`src/rtl/fechadura_pkg.sv`:
```
// Shared definitions for the digital lock: digit encoding and verifier states.
package fechadura_pkg;

    localparam int         DIGIT_W     = 4;
    localparam logic [3:0] DIGIT_BLANK = 4'hA;

    typedef enum logic {
        ST_READY  = 1'b0,
        ST_LOCKED = 1'b1
    } ver_state_t;

endpackage

```
`src/rtl/pin_compare.sv`:
```
// Full-vector PIN equality, gated by a slot enable.
module pin_compare
    import fechadura_pkg::*;
#(
    parameter int N_DIGITS = 4
) (
    input  logic [DIGIT_W*N_DIGITS-1:0] a,
    input  logic [DIGIT_W*N_DIGITS-1:0] b,
    input  logic                        en,
    output logic                        match
);

    assign match = en && (a == b);

endmodule

```
`src/rtl/verificar_senha_multi.sv`:
```
// PIN verifier: master PIN plus enabled user slots, consecutive-failure
// counting and a timed lockout. Results are one-cycle registered pulses.
module verificar_senha_multi
    import fechadura_pkg::*;
#(
    parameter int N_DIGITS    = 4,
    parameter int N_PINS      = 4,
    parameter int MAX_FAILS   = 3,
    parameter int LOCK_CYCLES = 1000,
    localparam int PIN_W  = DIGIT_W * N_DIGITS,
    localparam int IDX_W  = (N_PINS > 1) ? $clog2(N_PINS) : 1,
    localparam int FCNT_W = $clog2(MAX_FAILS + 1)
) (
    input  logic                      clk,
    input  logic                      rst,
    input  logic                      pin_valid,
    input  logic [PIN_W-1:0]          pin_digits,
    input  logic [PIN_W-1:0]          master_pin,
    input  logic [PIN_W*N_PINS-1:0]   user_pins,
    input  logic [N_PINS-1:0]         user_en,
    output logic                      senha_fail,
    output logic                      senha_padrao,
    output logic                      senha_master,
    output logic                      senha_locked,
    output logic [IDX_W-1:0]          match_idx,
    output logic                      senha_master_update,
    output logic                      locked,
    output logic [FCNT_W-1:0]         fail_count
);

    localparam int LCNT_W = $clog2(LOCK_CYCLES + 1);

    ver_state_t          r_state, w_state_next;
    logic [LCNT_W-1:0]   r_lock_cnt, w_lock_cnt_next;
    logic [FCNT_W-1:0]   r_fail_count, w_fail_count_next;
    logic [FCNT_W-1:0]   w_fail_inc;
    logic                r_fail, w_fail_next;
    logic                r_padrao, w_padrao_next;
    logic                r_master, w_master_next;
    logic                r_locked_p, w_locked_p_next;
    logic [IDX_W-1:0]    r_match_idx, w_match_idx_next;
    logic                r_master_update, w_master_update_next;

    logic                w_blank;
    logic                w_master_match;
    logic [N_PINS-1:0]   w_user_match;
    logic                w_user_hit;
    logic [IDX_W-1:0]    w_user_idx;

    always_comb begin
        w_blank = 1'b0;
        for (int k = 0; k < N_DIGITS; k++) begin
            if (pin_digits[k*DIGIT_W +: DIGIT_W] == DIGIT_BLANK) begin
                w_blank = 1'b1;
            end
        end
    end

    pin_compare #(.N_DIGITS(N_DIGITS)) u_cmp_master (
        .a     (pin_digits),
        .b     (master_pin),
        .en    (1'b1),
        .match (w_master_match)
    );

    for (genvar i = 0; i < N_PINS; i++) begin : g_user
        pin_compare #(.N_DIGITS(N_DIGITS)) u_cmp_user (
            .a     (pin_digits),
            .b     (user_pins[i*PIN_W +: PIN_W]),
            .en    (user_en[i]),
            .match (w_user_match[i])
        );
    end

    // Scan from the top so the lowest matching slot wins.
    always_comb begin
        w_user_hit = 1'b0;
        w_user_idx = '0;
        for (int i = N_PINS - 1; i >= 0; i--) begin
            if (w_user_match[i]) begin
                w_user_hit = 1'b1;
                w_user_idx = IDX_W'(i);
            end
        end
    end

    assign w_fail_inc = r_fail_count + FCNT_W'(1);

    always_comb begin
        w_state_next         = r_state;
        w_lock_cnt_next      = r_lock_cnt;
        w_fail_count_next    = r_fail_count;
        w_fail_next          = 1'b0;
        w_padrao_next        = 1'b0;
        w_master_next        = 1'b0;
        w_locked_p_next      = 1'b0;
        w_match_idx_next     = r_match_idx;
        w_master_update_next = r_master_update;

        case (r_state)
            ST_READY: begin
                if (pin_valid) begin
                    if (!w_blank && w_master_match) begin
                        w_master_next        = 1'b1;
                        w_fail_count_next    = '0;
                        w_master_update_next = 1'b0;
                    end else if (!w_blank && w_user_hit) begin
                        w_padrao_next     = 1'b1;
                        w_fail_count_next = '0;
                        w_match_idx_next  = w_user_idx;
                    end else begin
                        w_fail_next = 1'b1;
                        if (w_fail_inc == FCNT_W'(MAX_FAILS)) begin
                            w_fail_count_next = '0;
                            w_lock_cnt_next   = LCNT_W'(LOCK_CYCLES);
                            w_state_next      = ST_LOCKED;
                        end else begin
                            w_fail_count_next = w_fail_inc;
                        end
                    end
                end
            end
            ST_LOCKED: begin
                // Attempts during lockout are acknowledged but never compared.
                w_locked_p_next = pin_valid;
                if (r_lock_cnt == LCNT_W'(1)) begin
                    w_lock_cnt_next = '0;
                    w_state_next    = ST_READY;
                end else begin
                    w_lock_cnt_next = r_lock_cnt - LCNT_W'(1);
                end
            end
            default: begin
                w_state_next    = ST_READY;
                w_lock_cnt_next = '0;
            end
        endcase
    end

    always_ff @(posedge clk or negedge rst) begin
        if (!rst) begin
            r_state         <= ST_READY;
            r_lock_cnt      <= '0;
            r_fail_count    <= '0;
            r_fail          <= 1'b0;
            r_padrao        <= 1'b0;
            r_master        <= 1'b0;
            r_locked_p      <= 1'b0;
            r_match_idx     <= '0;
            r_master_update <= 1'b1;
        end else begin
            r_state         <= w_state_next;
            r_lock_cnt      <= w_lock_cnt_next;
            r_fail_count    <= w_fail_count_next;
            r_fail          <= w_fail_next;
            r_padrao        <= w_padrao_next;
            r_master        <= w_master_next;
            r_locked_p      <= w_locked_p_next;
            r_match_idx     <= w_match_idx_next;
            r_master_update <= w_master_update_next;
        end
    end

    assign senha_fail          = r_fail;
    assign senha_padrao        = r_padrao;
    assign senha_master        = r_master;
    assign senha_locked        = r_locked_p;
    assign match_idx           = r_match_idx;
    assign senha_master_update = r_master_update;
    assign locked              = (r_state == ST_LOCKED);
    assign fail_count          = r_fail_count;

endmodule

```
`config.mk`:
```
export PLATFORM = ihp-sg13g2
export DESIGN_NAME = verificar_senha_multi
export DESIGN_NICKNAME = d
export VERILOG_FILES = /design/src/rtl/fechadura_pkg.sv /design/src/rtl/pin_compare.sv /design/src/rtl/verificar_senha_multi.sv
export SDC_FILE = /design/constraint.sdc
export NUM_CORES = 1
export LEC_CHECK = 0
export ABC_AREA = 1
export BUFFER_PORTS_ARGS = -buffer_cell sg13g2_buf_2
export CAP_MARGIN = 25
export CORE_MARGIN = 24
export CORE_UTILIZATION = 45
export DETAILED_ROUTE_END_ITERATION = 8
export HOLD_SLACK_MARGIN = 0.02
export PLACE_DENSITY = 0.81
export SLEW_MARGIN = 20
export SYNTH_ARGS = -nofsm -noshare
export SYNTH_HDL_FRONTEND = slang
export SYNTH_SLANG_ARGS = --single-unit
```
`constraint.sdc`:
```
create_clock -name clk -period 3.6 [get_ports clk]
set_input_delay 0.54 -clock clk [delete_from_list [all_inputs] [get_ports clk]]
set_output_delay 0.54 -clock clk [all_outputs]
set_load 0.05 [all_outputs]
```
# Yosys cells after proc, flatten, opt, wreduce, memory -nomap -nowiden
# Index checks and enable logic that the tools add are counted.
# W data, S select, Z words.
[totals]
ff_bits = 20
input_bits = 103
output_inout_bits = 10
wordCells = 78
[op_classes]
add_sub_neg = 2
eq_ne = 15
mux = 39
bitwise = 2
reduce_logical = 11
[ops]
columns = ["operator", "count"]
rows = [
  ["$eq A16 B16 Y1", 5],
  ["$mux W10", 5],
  ["$mux W1", 25],
  ["$pmux W10 S2", 1],
  ["$eq A4 B4 Y1 const B", 4],
  ["$mux W2", 7],
  ["$eq A10 B1 Y1 const B", 1],
  ["$sub A10 B1 Y10 const B", 1],
  ["$ne A2 B2 Y1 const B", 4],
  ["$reduce_and A4 Y1", 2],
  ["$logic_and A1 B1 Y1", 6],
  ["$reduce_and A3 Y1", 1],
  ["$add A2 B1 Y2 const B", 1],
  ["$eq A2 B2 Y1 const B", 1],
  ["$not A1 Y1", 2],
  ["$pmux W1 S2", 1],
  ["$reduce_and A2 Y1", 1],
  ["$logic_not A1 Y1", 1],
]

# Longest topological paths before layout
# Gate-level depths: netlist (run 1).
[depth]
ltp_word = 11
mapped_depth = 16

# Modules after synthesis
# From an unflattened synthesis (run 1), not the netlist that was laid out.
[hier_totals]
hier_cells = 445
hier_area_um2 = 4436.0
[by_module_without_submodules]
columns = ["module", "n_inst", "cells_per_inst", "area_each_um2", "seq_area_each_um2"]
rows = [
  ["pin_compare", 5, 61, 493.5, 0.0],
  ["verificar_senha_multi", 1, 140, 1968.4, 979.8],
]

# Worst setup path after synthesis (run 1)
# Ideal clock, no wire load.
[synth_path]
path_type = "in2reg"
startpoint = "input port pin_digits[15]"
endpoint = "register r_lock_cnt[7]"
setup_ns = 0.118
arrival_ns = 1.398
slack_ns = 2.084
cell_stages = 15
n_path_buf = 2
path_cell_list = "buf_8 > inv_4 > nor2_2 > nor2_1 > nand2_2 > nor2_2 > nand3_1 > nor2b_2 > nor2_2 > nand2_2 > nand2_2 > nand3_1 > buf_8 > nand3_1 > nand2_1"
[synth_via]
elab_chain_cells = 9
elab_cells_between_ends = 21
cone_classes = "eq/ne: 8; mux: 5; reduce/logical: 8"
[synth_lines]
columns = ["element", "line", "rtl"]
rows = [
  ["from (decl)", "verificar_senha_multi.sv:17", "input logic [PIN_W-1:0] pin_digits,"],
  ["$eq A16 B16 Y1", "pin_compare.sv:13", "assign match = en && (a == b);"],
  ["$logic_and A1 B1 Y1", "pin_compare.sv:13", ""],
  ["$mux W1 (4 in series)", "verificar_senha_multi.sv:80", "if (w_user_match[i]) begin"],
  ["$logic_and A1 B1 Y1", "verificar_senha_multi.sv:107", "end else if (!w_blank && w_user_hit) begin"],
  ["$ne A2 B2 Y1 (no source line)", "--", ""],
  ["$reduce_and A4 Y1 (no source line) (*)", "--", ""],
  ["to (signal assigned)", "verificar_senha_multi.sv:153", "r_lock_cnt <= w_lock_cnt_next;"],
  ["to (decl)", "verificar_senha_multi.sv:34", "logic [LCNT_W-1:0] r_lock_cnt, w_lock_cnt_next;"],
]
# Mark *: on every way between the ends. The rest lies on a longest branch, timed or not.
# A chain may end at the register's enable or synchronous reset.

# Worst setup path after layout (run 1)
[layout_path]
startpoint = "input port pin_digits[6]"
endpoint = "register r_lock_cnt[9]"
# Same word-level chain as after synthesis.

==> results of run 1 <==
final timing paths:
path / startpoint / to / slack (ps) / depth (start not counted)
max in group asynchronous: rst / r_lock_cnt[0] / 2750 / 2
min in group asynchronous: rst / r_lock_cnt[6] / 570 / 1
setup reg to reg: r_lock_cnt[1] / r_lock_cnt[9] / 2300 / 12
setup / recovery: pin_digits[6] / r_lock_cnt[9] / 1610 / 12
hold reg to reg: senha_master_update / senha_master_update / 290 / 2
hold / removal: senha_master_update / senha_master_update / 290 / 2
layer usage:
layer | wire length [um] | up-vias | track usage [%]
Metal5 | 24 | - | 0
Metal4 | 692 | 3 | 0
Metal1 | - | 1809 | -
Metal2 | 7360 | 1520 | 18.9
Metal3 | 7170 | 109 | 13.5
report_power, final:
part | internal, mW | switching, mW
logic | 0.145 | 0.201
clock network | 0.0510 | 0.0487
registers | 0.392 | 0.0393
total | 0.588 | 0.289
state kept, by name (all words and copies together), names as in the netlist:
register and count:
fail_count 2, locked 1, match_idx 2, r_lock_cnt 10, senha_fail 1, senha_locked 1, senha_master 1, senha_master_update 1
senha_padrao 1
cells in the final DEF (no fill, tap or decap):
| master | synthesis | routed |
|---|---|---|
| nand3b_1 | 2 | 2 |
| buf_1 | 0 | 11 |
| nor4_1 | 7 | 7 |
| a22oi_1 | 7 | 7 |
| or2_1 | 1 | 1 |
| and3_1 | 2 | 2 |
| nor3_1 | 16 | 16 |
| nor3_2 | 1 | 1 |
| inv_8 | 4 | 4 |
| nor2b_1 | 14 | 14 |
| nand3_1 | 30 | 30 |
| o21ai_1 | 23 | 23 |
| nand2_1 | 83 | 83 |
| xnor2_1 | 34 | 34 |
| and2_1 | 2 | 2 |
| dfrbpq_1 | 20 | 20 |
| inv_1 | 60 | 60 |
| nand4_1 | 8 | 8 |
| nor2_2 | 15 | 15 |
| nand2_2 | 13 | 13 |
| buf_4 | 1 | 5 |
| a21oi_1 | 15 | 15 |
| xor2_1 | 18 | 18 |
| nor2b_2 | 2 | 2 |
| inv_2 | 3 | 3 |
| nand2b_1 | 7 | 7 |
| inv_4 | 6 | 6 |
| nor2_1 | 92 | 92 |
| nand2b_2 | 2 | 2 |
| buf_2 | 0 | 112 |
kinds of logic (layout without fill, tap and decap cells):
family          count (synthesis)  after routing
compound gates                 45             45
simple gates                  297            297
buf+inv                        90            201
xor+xnor                       52             52
flops                          20             20
critical path, cell delays in order:
cell,delay [ps]
buf_2,100
buf_1,210
xnor2_1,140
nand4_1,180
nor4_1,180
nor2b_1,190
inv_2,60
nand3_1,110
buf_1,170
nand2_2,90
nand2_1,40
nand2_1,50
through the flow:
stage,hold WS [ps],cells,power (mW),util [%],setup slack [ps]
2_1_floorplan,280,504,0.686,-,2080
3_3_place_gp,289,610,0.767,52.7,1460
3_5_place_dp,276,610,0.779,52.7,1380
4_1_cts,288,615,0.879,53.3,1580
5_1_grt,298,615,0.936,53.3,1420
6_report,290,615,0.878,53.3,1610
layout make-up:
| cell class | instances | area (um^2) |
|---|---|---|
| inverter | 73 | 486 |
| fill | 727 | 5530 |
| multi-input combinational | 394 | 3670 |
| clock buffer | 5 | 72.6 |
| sequential | 20 | 980 |
| timing repair buffer | 123 | 1100 |
==> impl_metrics.py, run 1 <==
metrics = {
    "run_status": {
        "status": "complete, no violations",
    },
    "global_route": {
        "antenna_found_initial": 0,
        "grt_max_degree": 9,
        "grtUsageTotal_pct": 7.97,
        "overflow": 0,
        "grt_pass1_wl_mm": 23.2,
        "grt_pass1_vias": 3531,
    },
    "clock_tree": {
        "postCtsSetupBuffers": 0,
        "clkSinkCount": 20,
        "cts_tree": "built",
        "clk_pin_slew_ps": 40,
        "clk_root_buffer_cell": "buf_4",
        "numCtsBuffers": 5,
        "cts-htree-levels": 2,
        "clock_path_buffers": 2,
        "clk_latency_ps": 190,
        "cts_hold_buffers": 0,
        "cts_repair_resize_count": 0,
    },
    "detailed_routing": {
        "drc": 0,
        "routed_wl_mm": 15.2,
        "drt_first_pass_iters": 4,
        "wl_per_cell_um": 24.8,
        "vias": 3441,
        "viasPerCell": 5.60,
        "drt_iter0_markers": 252,
        "final_antenna_net_count": 0,
    },
    "die": {
        "io_pins": 113,
        "dieArea_um2": 25600,
        "core_area_um2": 11800,
        "die_h_um": 160,
        "tap_cells": 0,
        "die_width_um": 160,
        "start_util_pct": 47.6,
        "core.rowCount": 28,
    },
    "synthesis": {
        "yosys_warnings": 1,
        "synth.top_cell.area_share_pct": 17.4,
        "synth_common_cells": "92 x nor2_1, 83 x nand2_1, 60 x inv_1",
        "postSynthAreaPerCell_um2": 11.2,
        "seq_area_frac_synth_pct": 17.4,
        "synthMostInstantiatedCell": "nor2_1",
        "syn_inst": 504,
        "synth_top_flop_cell": "dfrbpq_1",
        "synth_compound_gate_area_share_pct": 7.46,
        "synth_cell_type_count": 30,
        "synth-xor-area-share_pct": 13.4,
        "yosys.area.top_type": "dfrbpq_1",
        "syn_area_um2": 5640,
        "synth_comb_area_leader": "simple AND/OR/NAND/NOR gates",
        "synth_seq_cells": 20,
        "synth-simple-area-share_pct": 44.3,
        "synth_mux_area_share_pct": 0,
        "mappedNetlistNets": 607,
        "synthTopCellsByArea": "dfrbpq_1 17%, nor2_1 12%, nand2_1 11%",
    },
    "timing": {
        "max_slew.worst_pin.slew_ps": 236,
        "final-setup-viol-count": 0,
        "min_period_over_period_pct": 55.3,
        "slew_headroom_pct": 90.6,
        "hold_viol": 0,
        "rsz0062_at_grt": "no",
        "finClkSkew_ps": 7.35,
        "min_period_ps": 1990,
        "maxSlewViolCount": 0,
        "timing.setup.tns_ps": 0,
        "fmax_mhz": 502,
        "drv_fanout": 0,
    },
    "worst_setup_path": {
        "required_ps": 3670,
        "crit_fanout": 7,
        "worstSetupStartpointType": "primary input",
        "critPathCaptureType": "flip-flop",
        "path_class": "in2reg",
        "arrival_ps": 2060,
    },
    "placed_design": {
        "gp_congestion": 0.585,
        "dpl_cell_area_um2": 6230,
        "dp_hpwl_mm": 13.3,
        "io_buffers": 112,
    },
    "worst_hold_path": {
        "min_path_type": "reg2reg",
    },
    "pwr": {
        "leakage_nw": 374,
        "cellPowerDensity_nw_per_um2": 139,
        "ir_worst_vdd_v": 0.00238,
    },
    "cells_and_area": {
        "diodes": 0,
        "fin_area_um2": 6310,
        "nNetsFinal": 720,
        "drive_gt1_share_pct": 26.5,
        "synthToLayoutAreaGrowth_pct": 11.8,
    },
    "flow_run": {
        "maxCapViolations": 0,
    },
}
Power figures use the tool's default switching activity.
==> inputs of run 2 (changes only) <==
clock period = 2 ns   (was 3.6 ns; I/O delays follow)
==> impl_metrics.py, run 2 (synthesis gave the netlist of run 1 again) <==
metrics = {
    "worst_setup_path": {
        "critPathCaptureType": "flip-flop",
        "crit_fanout": 8,
        "worstSetupStartpointType": "primary input",
        "r2r-start": "r_lock_cnt[1]",
        "rr_worst_depth": 12,
        "crit_chain": "buf_2 -> buf_2 -> xnor2_1 -> nand2_2 -> nor2_2 -> nand3_1 -> nor2b_2 -> nor2_2 -> nand2_2 -> nand2_2 -> nand3_1 -> buf_1 -> nand2_2 -> nand2_1 -> nand2_1",
        "slowest_stage": "buf_1",
        "slowest_delay_ps": 190,
        "rrSetupSlack_ps": 640,
        "arrival_ps": 1740,
        "r2r-end": "r_lock_cnt[9]",
        "path_class": "in2reg",
        "crit_top_cell": "nand2_2",
        "required_ps": 2070,
    },
    "cells_and_area": {
        "fillers": 734,
        "post-route-util_pct": 53.3,
        "top_register": "r_lock_cnt",
        "regArea_um2": 980,
        "multi_input_area_um2": 3670,
        "largest_reg_flops": 10,
        "nNetsFinal": 721,
        "diodes": 0,
        "drive_gt1_share_pct": 26.6,
        "synthToLayoutAreaGrowth_pct": 12.0,
        "final_cell_mix": "113 x buf_2, 92 x nor2_1, 83 x nand2_1, 60 x inv_1, 34 x xnor2_1",
        "final_common_cell": "buf_2",
    },
    "clock_tree": {
        "clk_pin_slew_ps": 40,
        "clkSinkCount": 20,
        "cts_repair_resize_count": 0,
        "postCtsSetupBuffers": 0,
        "cts-htree-levels": 2,
        "cts_hold_buffers": 0,
        "clock_path_buffers": 2,
        "cts_tree": "built",
        "numCtsBuffers": 5,
        "clk_root_buffer_cell": "buf_4",
        "clk_latency_ps": 190,
    },
    "die": {
        "start_util_pct": 47.6,
        "io_pins": 113,
        "dieArea_um2": 25600,
        "die_width_um": 160,
        "core.rowCount": 28,
        "die_h_um": 160,
        "core_area_um2": 11800,
        "tap_cells": 0,
    },
    "detailed_routing": {
        "drt_first_pass_iters": 4,
        "vias": 3524,
        "final_antenna_net_count": 0,
        "wl_metal4_um": 781,
        "viasPerCell": 5.72,
        "metal3_length_mm": 7.30,
        "routed_wl_mm": 15.8,
        "wl_per_cell_um": 25.6,
        "drc": 0,
        "wl_metal2_mm": 7.67,
        "drt_iter0_markers": 249,
    },
    "worst_hold_path": {
        "min_path_type": "in2reg",
        "holdPathEnd": "senha_locked",
        "min-delay-start": "pin_valid",
        "hold_depth": 3,
    },
    "timing": {
        "maxSlewViolCount": 0,
        "max_slew.worst_pin.slew_ps": 240,
        "timing.setup.tns_ps": 0,
        "setup_slack_ps": 332,
        "final-setup-viol-count": 0,
        "drv_fanout": 0,
        "min_period_ps": 1670,
        "slew_headroom_pct": 90.4,
        "fmax_mhz": 599,
        "hold_viol": 0,
        "finClkSkew_ps": 4.59,
        "min_period_over_period_pct": 83.4,
        "rsz0062_at_grt": "no",
    },
    "global_route": {
        "grt_pass1_wl_mm": 23.5,
        "antenna_found_initial": 0,
        "grt_pass1_vias": 3491,
        "grtUsageTotal_pct": 8.03,
        "overflow": 0,
        "grt_max_degree": 9,
    },
    "placed_design": {
        "io_buffers": 112,
        "gp_congestion": 0.580,
        "dp_slack_ps": 155,
        "dp_hpwl_mm": 13.6,
    },
    "run_status": {
        "status": "complete, no violations",
    },
    "pwr": {
        "leakage_nw": 371,
        "pwr-share-clk_pct": 11.2,
        "power_frac_comb_pct": 40.3,
        "power_frac_seq_pct": 48.6,
        "switching_share_pct": 33.6,
        "power_switching_mw": 0.536,
        "cellPowerDensity_nw_per_um2": 253,
        "power_mw": 1.60,
        "ir_worst_vdd_v": 0.00804,
        "internal_power_mw": 1.06,
    },
    "flow_run": {
        "maxCapViolations": 0,
    },
}
## run 2: cell count changes in the layout (fill, tap and decap cells not counted)
cell   previous run  this run
buf_2           112       113
## run 2: how the worst max path moves through the flow
stage                   start             to  slack (ps)  cells after the start
2_1_floorplan  pin_digits[15]  r_lock_cnt[7]         720                     15
3_3_place_gp    pin_digits[8]  r_lock_cnt[7]         230                     15
3_5_place_dp    pin_digits[8]  r_lock_cnt[9]         160                     15
4_1_cts         pin_digits[8]  r_lock_cnt[7]         330                     15
5_1_grt        pin_digits[12]  r_lock_cnt[7]         190                     14
6_report        pin_digits[8]  r_lock_cnt[7]         330                     15
## run 2: area by class of cell
class	count	area share [%]
Inverter	73	7.70
Multi-Input combinational cell	394	58.1
Clock buffer	5	1.15
Sequential cell	20	15.5
Timing Repair Buffer	124	17.5
## run 2: power groups by stage
stage / Combinational [mW] / Sequential, mW / Clock, mW
after floorplan: 0.430 / 0.805 / 0
after global routing: 0.707 / 0.787 / 0.199
after detailed placement: 0.627 / 0.781 / 0
final: 0.643 / 0.775 / 0.178
after global placement: 0.605 / 0.776 / 0
after CTS: 0.635 / 0.776 / 0.179
## run 2: through the flow
stage / instances / area (um^2) / hold WS [ps]
6_report: 616 / 6310 / 278
3_5_place_dp: 611 / 6240 / 292
3_3_place_gp: 611 / 6240 / 282
4_1_cts: 616 / 6310 / 275
5_1_grt: 616 / 6310 / 273
2_1_floorplan: 504 / 5640 / 280
## run 2: critical path, delay by kind of cell
kind                   cells  cell delay (ps)
AND/OR/NAND/NOR           11              830
buffers and inverters      3              430
XOR/XNOR                   1              160
## run 2: metal layers
layer,vias to the layer above,track usage (%),part of all wire (%)
Metal1,1812,-,-
Metal4,0,0.157,5.0
Metal2,1586,19.7,49
Metal5,-,0,0
Metal3,126,13.0,46
==> inputs of run 3 (changes only) <==
PLACE_DENSITY = 0.84   (was 0.81)
clock period = 1.5 ns   (was 2 ns; I/O delays follow)
==> impl_metrics.py, run 3 (synthesis gave the netlist of run 1 again) <==
metrics = {
    "detailed_routing": {
        "wl_per_cell_um": 24.9,
        "viasPerCell": 5.70,
        "drt_iter0_markers": 228,
        "drt_first_pass_iters": 5,
        "routed_wl_mm": 15.5,
        "drc": 0,
        "final_antenna_net_count": 0,
        "vias": 3557,
    },
    "die": {
        "io_pins": 113,
        "core.rowCount": 28,
        "die_h_um": 160,
        "dieArea_um2": 25600,
        "tap_cells": 0,
        "core_area_um2": 11800,
        "start_util_pct": 47.6,
        "die_width_um": 160,
    },
    "pwr": {
        "leakage_nw": 360,
        "cellPowerDensity_nw_per_um2": 330,
        "ir_worst_vdd_v": 0.00844,
        "power_mw": 2.12,
    },
    "worst_setup_path": {
        "worstSetupStartpointType": "primary input",
        "required_ps": 1570,
        "rr_worst_depth": 12,
        "path_class": "in2reg",
        "r2r-start": "r_lock_cnt[1]",
        "crit_fanout": 7,
        "critPathCaptureType": "flip-flop",
        "r2r-end": "r_lock_cnt[9]",
        "rrSetupSlack_ps": 230,
        "arrival_ps": 1420,
    },
    "clock_tree": {
        "clkSinkCount": 20,
        "cts_tree": "built",
        "postCtsSetupBuffers": 0,
        "numCtsBuffers": 5,
        "cts_repair_resize_count": 0,
        "clk_root_buffer_cell": "buf_4",
        "clk_latency_ps": 190,
        "cts_hold_buffers": 0,
        "clk_pin_slew_ps": 40,
        "cts-htree-levels": 2,
        "clock_path_buffers": 2,
    },
    "worst_hold_path": {
        "min_path_type": "in2reg",
        "holdPathEnd": "senha_locked",
        "hold_depth": 3,
        "min-delay-start": "pin_valid",
    },
    "flow_run": {
        "maxCapViolations": 0,
    },
    "timing": {
        "max_slew.worst_pin.slew_ps": 236,
        "finClkSkew_ps": 2.12,
        "slew_headroom_pct": 90.6,
        "fmax_mhz": 740,
        "rsz0062_at_grt": "no",
        "setup_slack_ps": 149,
        "min_period_over_period_pct": 90.1,
        "maxSlewViolCount": 0,
        "timing.setup.tns_ps": 0,
        "final-setup-viol-count": 0,
        "drv_fanout": 0,
        "hold_viol": 0,
        "min_period_ps": 1350,
    },
    "global_route": {
        "grt_max_degree": 9,
        "overflow": 0,
        "antenna_found_initial": 0,
        "grtUsageTotal_pct": 8.02,
        "grt_pass1_wl_mm": 23.5,
        "grt_pass1_vias": 3590,
    },
    "cells_and_area": {
        "drive_gt1_share_pct": 26.8,
        "top_register": "r_lock_cnt",
        "fillers": 754,
        "final_common_cell": "buf_2",
        "synthToLayoutAreaGrowth_pct": 14.1,
        "regArea_um2": 980,
        "diodes": 0,
        "multi_input_area_um2": 3670,
        "nNetsFinal": 729,
        "largest_reg_flops": 10,
        "final_cell_mix": "113 x buf_2, 92 x nor2_1, 83 x nand2_1, 60 x inv_1, 34 x xnor2_1",
    },
    "placed_design": {
        "dp_slack_ps": -82.7,
        "io_buffers": 112,
        "dp_hpwl_mm": 13.6,
        "gp_congestion": 0.598,
    },
    "run_status": {
        "status": "complete, no violations",
    },
}
run 3: cell count changes in the layout (fill, tap and decap cells not counted):
| cell | delta |
|---|---|
| buf_8 | +1 |
| buf_1 | +6 |
| nor2b_2 | +1 |
| buf_16 | +1 |
| nor2b_1 | -1 |
run 3: area by class of cell:
| type | instances | area share (%) |
|---|---|---|
| clock buffers | 5 | 1.13 |
| inverters | 73 | 7.56 |
| multi-input cells | 394 | 57.1 |
| flip-flops and latches | 20 | 15.2 |
| repair buffers | 132 | 18.9 |
run 3: worst max-delay path, stage by stage:
cell and delay, ps:
buf_2 130, inv_8 60, a22oi_1 100, nand2_1 70, nor3_1 180, nand3_1 140, nor2b_2 100, inv_2 40
nand3_1 110, buf_2 140, nand3_1 80, nand2_1 40
run 3: layer usage:
| layer | global-route usage (%) | up-vias | wire length [um] |
|---|---|---|---|
| Metal5 | 0 | - | 5 |
| Metal1 | - | 1833 | - |
| Metal3 | 13.4 | 151 | 7210 |
| Metal4 | 0.279 | 2 | 896 |
| Metal2 | 19.1 | 1571 | 7420 |
run 3: how the worst max path moves through the flow:
stage | to | start | slack (ps)
global placement | r_lock_cnt[2] | pin_digits[2] | 30
floorplan | r_lock_cnt[7] | pin_digits[15] | 300
detailed placement | r_lock_cnt[2] | pin_digits[5] | -80
finish | r_lock_cnt[2] | pin_digits[5] | 150
CTS | r_lock_cnt[2] | pin_digits[5] | 110
global route | r_lock_cnt[2] | pin_digits[5] | 20
run 3: through the flow:
| stage | hold WS (ps) | instances | instance area, um^2 | util [%] |
|---|---|---|---|---|
| global route | 198 | 624 | 6430 | 54.3 |
| global placement | 280 | 619 | 6350 | 53.7 |
| finish | 196 | 624 | 6430 | 54.3 |
| floorplan | 280 | 504 | 5640 | - |
| detailed placement | 298 | 619 | 6350 | 53.7 |
| CTS | 195 | 624 | 6420 | 54.3 |
run 3: report_power, final:
group	internal, mW	total, mW	switching, mW
Combinational	0.359	0.854	0.495
Sequential	0.941	1.03	0.0929
Clock	0.122	0.233	0.110
Total	1.42	2.12	0.698
